===== src/rtl/bullet_manager.sv =====
// Ammunition controller: owns the round count, paces fire through a cooldown and
// refills the magazine one round per reload period.
module bullet_manager #(
  parameter int unsigned MAX_BULLET    = 6,
  parameter int unsigned FIRE_COOLDOWN = 2_500_000,
  parameter int unsigned RELOAD_CYCLES = 12_500_000,
  parameter int unsigned CNT_W         = 24
) (
  input  logic       clk,
  input  logic       rst,
  input  logic       fire_req,
  input  logic       reload_req,
  output logic [4:0] leftBullet,
  output logic       shot,
  output logic       dry_fire,
  output logic       reloading
);

  localparam logic [4:0]       MaxRounds  = 5'(MAX_BULLET);
  localparam logic [CNT_W-1:0] CoolLoad   = CNT_W'(FIRE_COOLDOWN - 1);
  localparam logic [CNT_W-1:0] ReloadLoad = CNT_W'(RELOAD_CYCLES - 1);

  typedef enum logic [1:0] {
    StIdle,
    StCooldown,
    StReload
  } state_e;

  state_e           state_q;
  logic [CNT_W-1:0] timer_q;
  logic             reload_pend_q;
  logic [4:0]       left_q;
  logic             shot_q;
  logic             dry_q;
  logic             reloading_q;

  logic       has_round;
  logic       not_full;
  logic       timer_zero;
  logic       want_reload;
  logic [4:0] left_inc;
  logic [4:0] left_dec;

  assign has_round   = (left_q != 5'd0);
  assign not_full    = (left_q < MaxRounds);
  assign timer_zero  = (timer_q == '0);
  // A reload deferred from cooldown counts as a fresh request on the first idle cycle.
  assign want_reload = reload_req | reload_pend_q;
  assign left_inc    = left_q + 5'd1;
  assign left_dec    = left_q - 5'd1;

  always_ff @(posedge clk or posedge rst) begin
    if (rst) begin
      state_q       <= StIdle;
      timer_q       <= '0;
      reload_pend_q <= 1'b0;
      left_q        <= MaxRounds;
      shot_q        <= 1'b0;
      dry_q         <= 1'b0;
      reloading_q   <= 1'b0;
    end else begin
      shot_q <= 1'b0;
      dry_q  <= 1'b0;
      case (state_q)
        StIdle: begin
          reload_pend_q <= 1'b0;
          if (fire_req && has_round) begin
            left_q  <= left_dec;
            shot_q  <= 1'b1;
            timer_q <= CoolLoad;
            state_q <= StCooldown;
          end else begin
            dry_q <= fire_req;
            if (want_reload && not_full) begin
              timer_q     <= ReloadLoad;
              state_q     <= StReload;
              reloading_q <= 1'b1;
            end
          end
        end

        StCooldown: begin
          if (reload_req) begin
            reload_pend_q <= 1'b1;
          end
          if (timer_zero) begin
            state_q <= StIdle;
          end else begin
            timer_q <= timer_q - 1'b1;
          end
        end

        StReload: begin
          // Firing aborts the reload, even on the cycle a round would have landed.
          if (fire_req && has_round) begin
            left_q      <= left_dec;
            shot_q      <= 1'b1;
            timer_q     <= CoolLoad;
            state_q     <= StCooldown;
            reloading_q <= 1'b0;
          end else begin
            dry_q <= fire_req;
            if (timer_zero) begin
              left_q <= left_inc;
              if (left_inc == MaxRounds) begin
                state_q     <= StIdle;
                reloading_q <= 1'b0;
              end else begin
                timer_q <= ReloadLoad;
              end
            end else begin
              timer_q <= timer_q - 1'b1;
            end
          end
        end

        default: begin
          state_q     <= StIdle;
          reloading_q <= 1'b0;
        end
      endcase
    end
  end

  assign leftBullet = left_q;
  assign shot       = shot_q;
  assign dry_fire   = dry_q;
  assign reloading  = reloading_q;

endmodule


===== config.mk =====
export PLATFORM = ihp-sg13g2
export DESIGN_NAME = bullet_manager
export DESIGN_NICKNAME = d
export VERILOG_FILES = /design/src/rtl/bullet_manager.sv
export SDC_FILE = /design/constraint.sdc
export NUM_CORES = 1
export LEC_CHECK = 0
export ABC_CLOCK_PERIOD_IN_PS = 1900
export BUFFER_PORTS_ARGS = -buffer_cell sg13g2_buf_2
export CORE_MARGIN = 20
export CORE_UTILIZATION = 55
export CTS_CLUSTER_SIZE = 8
export DETAILED_ROUTE_END_ITERATION = 7
export HOLD_SLACK_MARGIN = 0.03
export PLACE_DENSITY = 0.84
export SYNTH_ARGS = -nofsm -noshare
export SYNTH_HDL_FRONTEND = slang
export SYNTH_SLANG_ARGS = --single-unit

===== constraint.sdc =====
create_clock -name clk -period 1.9 [get_ports clk]
set_input_delay 0.19 -clock clk [delete_from_list [all_inputs] [get_ports clk]]
set_output_delay 0.19 -clock clk [all_outputs]
set_load 0.1 [all_outputs]

==> flow_summary.yaml, run 1 <==
global_route:
  grt_antenna_before_repair: 0
  gr-total-overflow: 0
  gr-usage-metal3_pct: 10.0
  grt_max_degree: 9
  grt_busiest_layer: "Metal2"
  grt_pass1_vias: 1831
  grt_use_metal2_pct: 16.2
  grt_usage_pct: 6.36
  grtUsagemetal4_pct: 0
  grt_pass1_wl_um: 10400
clock_network:
  clk_latency_ps: 220
  ctsHoldBuffers: 0
  clockBufferDepth: 2
  clock-sinks: 35
  cts_tree: "built"
  cts_resized: 0
  cts_inserted_buffers: 9
  ctsHtreeMaxLevel: 3
  clkSlewWorstSetupHoldPaths_ps: 40
  cts_setup_buffers: 0
  cts_root_buffer: "buf_4"
critical_path:
  crit_chain: "nor4_1 > nand3_1 > nor3_2 > a21oi_2 > buf_1 > o21ai_1 > a21o_1"
  cp_top_family: "simple AND/OR/NAND/NOR gates"
  worstPathMaxFanout: 8
  critical_path_class: "reg -> reg"
  worst_setup_path_end_kind: "flop"
  slowest_delay_ps: 300
  crit_buf_inv: 1
  critPathSlowestCell: "nand3_1"
  critical_path_required_ps: 2000
  worstPathArrival_ps: 1690
  startpoint_type: "flop"
floorplan:
  tap_cells: 0
  die_y_um: 122
  core_area_um2: 6130
  die_area_um2: 14800
  initial_core_util_pct: 59.8
  ioPinCount: 12
  row_count: 20
  fp.dieW_um: 122
final_layout:
  syn2layout_area_growth_pct: 7.72
  finalNetCount: 274
  fin_util_pct: 64.4
  drive_gt1_share_pct: 9.89
  diodes: 0
sta:
  min_period_ps: 1590
  worst_slew_pin_slew_ps: 297
  max_clock_freq_mhz: 629
  fanout_violations: 0
  fin_skew_ps: 4.88
  fin_tns_setup_ps: 0
  rsz0062_at_grt: "no"
  setup_ws_ps: 311
  finalHoldViolCount: 0
  max_slew_margin_pct: 88.2
  drv_slew: 0
  finalCritPeriodShare_pct: 83.6
  setup_viol: 0
power_and_ir_drop:
  powerDensity_nw_per_um2: 636
  ir_drop_mv: 7.53
  p_leak_nw: 156
flow_run:
  cap_violations: 0
place:
  place.gp.congestion: 0.471
  io_buffers: 11
  place_ws_ps: 338
  dpl.hpwl_um: 4710
drt:
  num_vias: 1849
  drc_errors: 0
  vias_per_cell: 6.77
  drt_iter0_drc: 115
  drt_first_pass_iters: 4
  wl_um: 6300
  postRouteAntennaNets: 0
  routedWlPerCell_um: 23.1
synth:
  ys_ff_latch: 35
  synth_area_per_cell_um2: 15.2
  ys.flop_type: "dfrbpq_1"
  synth_area_um2: 3670
  yosys_warnings: 1
  synth_fp_nets: 245
  syn_inst: 241
  yosysSeqAreaShare_pct: 46.7
  synthDistinctLibCells: 30
worst_hold_path:
  hp-class: "in -> reg"
run_status:
  status: "completed"
[stage by stage]
| stage | power, mW | instances | hold WS [ps] | instance area (um2) |
|---|---|---|---|---|
| after floorplan | 1.99 | 241 | 261 | 3670 |
| after global placement | 2.14 | 259 | 273 | 3790 |
| after detailed placement | 2.16 | 259 | 277 | 3790 |
| after CTS | 2.52 | 273 | 157 | 3950 |
| after global routing | 2.65 | 273 | 136 | 3950 |
| final | 2.51 | 273 | 172 | 3950 |
[where the power goes]
group	internal (mW)	switching [mW]
registers	1.25	0.133
logic	0.245	0.530
clock network	0.181	0.169
total	1.68	0.833
[state kept, by name, indices dropped and copies added (netlist names)]
name	count
reload_pend_q	1
state_q	2
timer_q	24
leftBullet	5
reloading	1
shot	1
dry_fire	1
[path summary, 6_finish.rpt]
path / from / endpoint / slack [ps] / cells past startpoint
max: timer_q[13] / timer_q[14] / 310 / 7
max in group asynchronous: rst / timer_q[7] / 1140 / 4
min: reload_req / reload_pend_q / 170 / 3
min reg2reg: reload_pend_q / reload_pend_q / 290 / 2
min in group asynchronous: rst / timer_q[13] / 260 / 2
max reg2reg: timer_q[13] / timer_q[14] / 310 / 7
[metal layers]
| layer | wire length [um] | up-vias |
|---|---|---|
| Metal5 | 45 | - |
| Metal4 | 305 | 3 |
| Metal3 | 2690 | 66 |
| Metal2 | 3260 | 846 |
| Metal1 | - | 934 |
[worst register-to-register path: stages (launching register included)]
cell and delay (ps):
dfrbpq_1 210, nor4_1 170, nand3_1 300, nor3_2 210, a21oi_2 190, buf_1 180
o21ai_1 80, a21o_1 130
[synth_stat cells, drive strengths merged, types with 5 or more instances]
library cell / number / area share, %
dfrbpq: 35 / 47
a21oi: 27 / 7.0
nand2: 26 / 5.1
o21ai: 26 / 6.4
nor3: 17 / 4.4
nor2: 16 / 3.2
inv: 13 / 1.9
a21o: 12 / 4.2
buf: 11 / 2.9
nor2b: 11 / 2.8
nor4: 6 / 2.4
nand4: 5 / 1.5
or3: 5 / 1.7
[logic make-up (layout without fill, tap and decap cells)]
kind of cell           Yosys count  after routing  synth area share, %
flip-flops                      35             35                 46.7
AO/OA/AOI/OAI                   69             69                 18.7
XOR/XNOR                         5              5                 1.98
AND/OR/NAND/NOR                108            108                 27.7
buffers and inverters           24             56                 4.85
[layout by cell type, fill, tap and decap left out, types with 10 or more instances in the layout]
cell,instances
nor2_1,16
buf_1,17
nor3_1,16
buf_2,12
a21o_1,12
a21oi_1,25
inv_1,18
dfrbpq_1,35
nand2_1,26
o21ai_1,26
nor2b_1,10
[layout make-up]
class	instances	area (um2)
timing repair buffer	29	232
inverter	13	70.8
sequential	35	1710
fill	308	2180
multi-input combinational	182	1780
clock buffer	9	131
clock inverter	5	27.2
Note: power is estimated with default switching activity, not from simulation.
==> run 2: changes to the inputs <==
--- a/config.mk
+++ b/config.mk
@@ -5,7 +5,7 @@
 export SDC_FILE = /design/constraint.sdc
 export NUM_CORES = 1
 export LEC_CHECK = 0
-export ABC_CLOCK_PERIOD_IN_PS = 1900
+export ABC_CLOCK_PERIOD_IN_PS = 1500
 export BUFFER_PORTS_ARGS = -buffer_cell sg13g2_buf_2
 export CORE_MARGIN = 20
 export CORE_UTILIZATION = 55
==> constraint.sdc (replaced) <==
create_clock -name clk -period 1.5 [get_ports clk]
set_input_delay 0.15 -clock clk [delete_from_list [all_inputs] [get_ports clk]]
set_output_delay 0.15 -clock clk [all_outputs]
set_load 0.1 [all_outputs]
==> run 2 against run 1 <==
Against the previous run:
- register-to-register slack worse by 230 ps
- global-route usage is 0.32 points higher
- utilization rose by 3.1 points
- critical path type unchanged
- sequential share of layout area shrank 1.9 points
- combinational power grew 37%
- design area increased by 4.8%
- maximum frequency rose by 12%
- hold slack got worse by 44 ps
- non-clock buffer count rose by 18
- wire length grew 4.0%
- clock power increased by 36%
- largest power group unchanged
- flip-flop and latch count did not move
==> flow_summary.yaml, run 2 (synthesized netlist as in run 1, its figures left out) <==
floorplan:
  ioPinCount: 12
  initial_core_util_pct: 59.8
  row_count: 20
  fp.dieW_um: 122
  tap_cells: 0
  core_area_um2: 6130
  die_area_um2: 14800
  die_y_um: 122
drt:
  wl_metal2_um: 3530
  drt_first_pass_iters: 4
  routedWlPerCell_um: 22.4
  drc_errors: 0
  dr_wl_metal3_um: 2770
  route.metal4.wl_um: 258
  postRouteAntennaNets: 0
  num_vias: 1882
  vias_per_cell: 6.42
  drt_iter0_drc: 162
  wl_um: 6550
critical_path:
  endpoint: "timer_q[9]"
  reg2reg_to: "timer_q[9]"
  critical_path_required_ps: 1610
  crit_start: "timer_q[13]"
  worst-r2r-setup-slack_ps: 90
  critical_path_class: "reg -> reg"
  worstPathMaxFanout: 6
  r2r_start: "timer_q[13]"
  startpoint_type: "flop"
  worst_setup_path_end_kind: "flop"
  worstPathArrival_ps: 1520
  r2r_cells: 7
sta:
  finalCritPeriodShare_pct: 94.3
  fanout_violations: 0
  drv_slew: 0
  max_slew_margin_pct: 90.3
  fin_tns_setup_ps: 0
  worst_slew_pin_slew_ps: 243
  finalHoldViolCount: 0
  max_clock_freq_mhz: 707
  setup_ws_ps: 85.7
  setup_viol: 0
  fin_skew_ps: 7.67
  min_period_ps: 1410
place:
  io_buffers: 11
  place_ws_ps: 49.7
  dpl.hpwl_um: 4870
  place.gp.congestion: 0.471
clock_network:
  cts_root_buffer: "buf_4"
  cts_tree: "built"
  clockBufferDepth: 2
  ctsHtreeMaxLevel: 3
  clock-sinks: 35
  clkSlewWorstSetupHoldPaths_ps: 40
  clk_latency_ps: 220
  cts_inserted_buffers: 9
  ctsHoldBuffers: 0
run_status:
  status: "completed"
worst_hold_path:
  hp-class: "in -> reg"
flow_run:
  cap_violations: 0
final_layout:
  max_flop_register: "timer_q"
  syn2layout_area_growth_pct: 12.9
  largest_reg_flops: 24
  diodes: 0
  drive_gt1_share_pct: 13.7
  finalNetCount: 292
  final_cell_mix: "32 x buf_1, 32 x dfrbpq_1, 26 x nand2_1, 26 x o21ai_1, 25 x a21oi_1"
power_and_ir_drop:
  swShare_pct: 33.4
  p_sw_mw: 1.10
  powerDensity_nw_per_um2: 793
  pwr-share-seq_pct: 53.2
  ir_drop_mv: 6.05
  p_int_mw: 2.19
  p_leak_nw: 146
  power_frac_clock_pct: 14.5
  p_comb_share_pct: 32.3
global_route:
  grt_max_degree: 9
  grt_pass1_vias: 1858
  gr-total-overflow: 0
  grt_pass1_wl_um: 10900
  grt_usage_pct: 6.68
  grt_antenna_before_repair: 0
==> run 2: changes by cell type in the layout (fill, tap and decap cells not counted), moves of 3 or more <==
cell      previous run  this run
buf_1               17        32
buf_2               12        16
dfrbpq_1            35        32
dfrbpq_2             0         3
==> run 2: final cells by class <==
| cell class | count | area [um2] |
|---|---|---|
| Fill cell | 302 | 1990 |
| Multi-Input combinational cell | 182 | 1800 |
| Sequential cell | 35 | 1720 |
| Timing Repair Buffer | 47 | 377 |
| Clock buffer | 11 | 145 |
| Inverter | 13 | 70.8 |
| Clock inverter | 5 | 27.2 |
==> run 2: metrics by stage <==
stage | std cells | hold slack [ps] | util (%) | power, mW | instance area [um2]
final | 293 | 129 | 67.5 | 3.28 | 4140
after detailed placement | 273 | 279 | 63.8 | 2.79 | 3910
after global placement | 273 | 275 | 63.8 | 2.75 | 3910
after global routing | 293 | 111 | 67.5 | 3.46 | 4140
after floorplan | 241 | 261 | - | 2.52 | 3670
after CTS | 289 | 119 | 66.6 | 3.27 | 4080
==> run 2: repair_timing <==
item / CTS / global route
setup endpoints to repair: 0 / 23
setup buffers: 0 / 4
endpoints found under the hold margin: 0 / 0
gates resized for setup: 0 / 8
==> run 2: worst min-delay path by stage <==
stage             startpoint       endpoint  slack [ps]  cells past startpoint
2_1_floorplan  reload_pend_q  reload_pend_q         260                      2
3_3_place_gp   reload_pend_q  reload_pend_q         270                      2
3_5_place_dp   reload_pend_q  reload_pend_q         280                      2
4_1_cts           reload_req  reload_pend_q         120                      3
5_1_grt           reload_req  reload_pend_q         110                      3
6_report          reload_req  reload_pend_q         130                      3
==> run 2: routing by layer <==
metal	GRT usage, %	part of all wire (%)
Metal2	17.6	54
Metal3	10.1	42
Metal4	0	3.9
Metal5	0	0
==> run 2: power groups by stage <==
stage	clock network (mW)	logic, mW	registers, mW
detailed placement	0	1.03	1.76
CTS	0.489	1.03	1.75
global placement	0	1.00	1.75
finish	0.477	1.06	1.75
global route	0.529	1.16	1.77
floorplan	0	0.641	1.88
==> run 2: worst max-delay path, stage by stage, from the launching register on <==
cell and delay, ps:
dfrbpq_1 210, nor4_1 180, nand3_1 240, nor3_2 200, a21oi_2 150, buf_2 140, o21ai_1 50, a21o_1 120
==> run 3: changes to the inputs <==
--- a/config.mk
+++ b/config.mk
@@ -9,7 +9,8 @@
 export BUFFER_PORTS_ARGS = -buffer_cell sg13g2_buf_2
 export CORE_MARGIN = 20
 export CORE_UTILIZATION = 55
-export CTS_CLUSTER_SIZE = 8
+export CTS_BUF_LIST = sg13g2_buf_4 sg13g2_buf_8 sg13g2_buf_16
+export CTS_CLUSTER_SIZE = 4
 export DETAILED_ROUTE_END_ITERATION = 7
 export HOLD_SLACK_MARGIN = 0.03
 export PLACE_DENSITY = 0.84
==> run 3 against run 2 <==
Against the previous run:
- wire length is 0.21% higher
- first-iteration DRC count did not move
- total power decreased by 0.32%
- global-route usage did not move
- sequential power barely moved
- setup slack worse by 12 ps
- flip-flop and latch count unchanged
- clock power shrank 2%
- die area is the same
- combinational power is essentially flat
- final cell count did not move
- clock skew hardly changed
- critical path type unchanged
- critical endpoint is now leftBullet[1]
- largest power group unchanged
- highest routed layer is now Metal5
==> flow_summary.yaml, run 3 (synthesized netlist as in run 1, its figures left out) <==
drt:
  postRouteAntennaNets: 0
  num_vias: 1872
  vias_per_cell: 6.39
  wl_um: 6570
  routedWlPerCell_um: 22.4
  drc_errors: 0
  drt_iter0_drc: 162
  drt_first_pass_iters: 4
floorplan:
  die_area_um2: 14800
  ioPinCount: 12
  initial_core_util_pct: 59.8
  tap_cells: 0
  fp.dieW_um: 122
  core_area_um2: 6130
  die_y_um: 122
  row_count: 20
worst_hold_path:
  min_path_cells: 3
  hp-class: "in -> reg"
  min_from: "reload_req"
  worstHoldEndpoint: "reload_pend_q"
final_layout:
  fill_cells: 303
  final_cell_mix: "32 x dfrbpq_1, 30 x buf_1, 26 x nand2_1, 26 x o21ai_1, 25 x a21oi_1"
  syn2layout_area_growth_pct: 12.8
  final_common_cell: "dfrbpq_1"
  finalNetCount: 292
  drive_gt1_share_pct: 13.7
  largest_reg_flops: 24
  diodes: 0
  max_flop_register: "timer_q"
sta:
  hold_ws_ps: 127
  max_clock_freq_mhz: 701
  fanout_violations: 0
  drv_slew: 0
  finalHoldViolCount: 0
  min_period_ps: 1430
  setup_viol: 0
  max_slew_margin_pct: 90.3
  fin_skew_ps: 7.71
  worst_slew_pin_slew_ps: 244
  finalCritPeriodShare_pct: 95.1
place:
  dpl.hpwl_um: 4870
  place.gp.congestion: 0.471
  io_buffers: 11
clock_network:
  cts_inserted_buffers: 9
  cts_root_buffer: "buf_4"
  clockBufferDepth: 2
  clock-sinks: 35
  cts_tree: "built"
  ctsHtreeMaxLevel: 3
  clk_latency_ps: 220
  clkSlewWorstSetupHoldPaths_ps: 50
power_and_ir_drop:
  powerDensity_nw_per_um2: 791
  ir_drop_mv: 6.05
  power_mw: 3.27
  p_leak_nw: 146
critical_path:
  startpoint_type: "flop"
  reg2reg_to: "leftBullet[1]"
  worst_setup_path_end_kind: "flop"
  worst-r2r-setup-slack_ps: 70
  critical_path_class: "reg -> reg"
  critical_path_required_ps: 1600
  r2r_start: "timer_q[6]"
  worstPathMaxFanout: 7
  r2r_cells: 7
  worstPathArrival_ps: 1530
global_route:
  grt_pass1_wl_um: 10900
  gr-total-overflow: 0
  grt_pass1_vias: 1858
  grt_usage_pct: 6.68
  grt_max_degree: 9
  grt_antenna_before_repair: 0
flow_run:
  cap_violations: 0
run_status:
  status: "completed"
## run 3: cell count changes in the layout (fill, tap and decap cells not counted), sizes merged
cell,change
buf,-2
inv,+2
## run 3: worst max-delay path by stage
stage,start,end,slack [ps],cells past startpoint
after detailed placement,timer_q[1],timer_q[22],50,7
after global placement,timer_q[6],leftBullet[1],110,7
after global routing,timer_q[6],timer_q[6],-10,8
after CTS,timer_q[1],timer_q[23],4,7
after floorplan,leftBullet[0],timer_q[1],30,10
final,timer_q[6],leftBullet[1],70,7
## run 3: timing repair
| action | 4_1_cts | 5_1_grt |
|---|---|---|
| setup buffers | 0 | 4 |
| resized for setup | 0 | 8 |
| hold buffers | 0 | 0 |
| endpoints found under the setup margin | 0 | 23 |
## run 3: where the power goes
| group | internal [mW] | total (mW) | switching [mW] |
|---|---|---|---|
| clock | 0.234 | 0.469 | 0.235 |
| combinational | 0.352 | 1.06 | 0.706 |
| sequential | 1.59 | 1.75 | 0.155 |
## run 3: metrics by stage
step                instances  setup TNS [ps]  instance area [um2]  worst slack (ps)  util [%]
floorplan                 241               0                 3670              33.5         -
global placement          273               0                 3910               106      63.8
global route              293           -18.8                 4140             -10.6      67.5
CTS                       289               0                 4080              4.09      66.5
finish                    293               0                 4140              74.1      67.5
detailed placement        273               0                 3910              49.7      63.8
## run 3: worst max-delay path, stage by stage (launching register included)
cell      delay, ps
dfrbpq_1        220
nor3_1          190
nand4_1         150
buf_2           150
or3_2           250
nor4_1          130
a21oi_1         110
xnor2_1         120
## run 3: metal layers
layer	global-route usage (%)	wire [um]	part of all wire, %
Metal5	0	46	0.70
Metal4	0	271	4.1
Metal3	10.1	2710	41
Metal2	17.6	3540	54
## run 3: cell type report
| class | instances | area [um2] | area share [%] |
|---|---|---|---|
| Multi-Input combinational cell | 182 | 1800 | 43.5 |
| Sequential cell | 35 | 1720 | 41.6 |
| Timing Repair Buffer | 47 | 377 | 9.12 |
| Clock buffer | 9 | 131 | 3.16 |
| Inverter | 13 | 70.8 | 1.71 |
| Clock inverter | 7 | 38.1 | 0.921 |
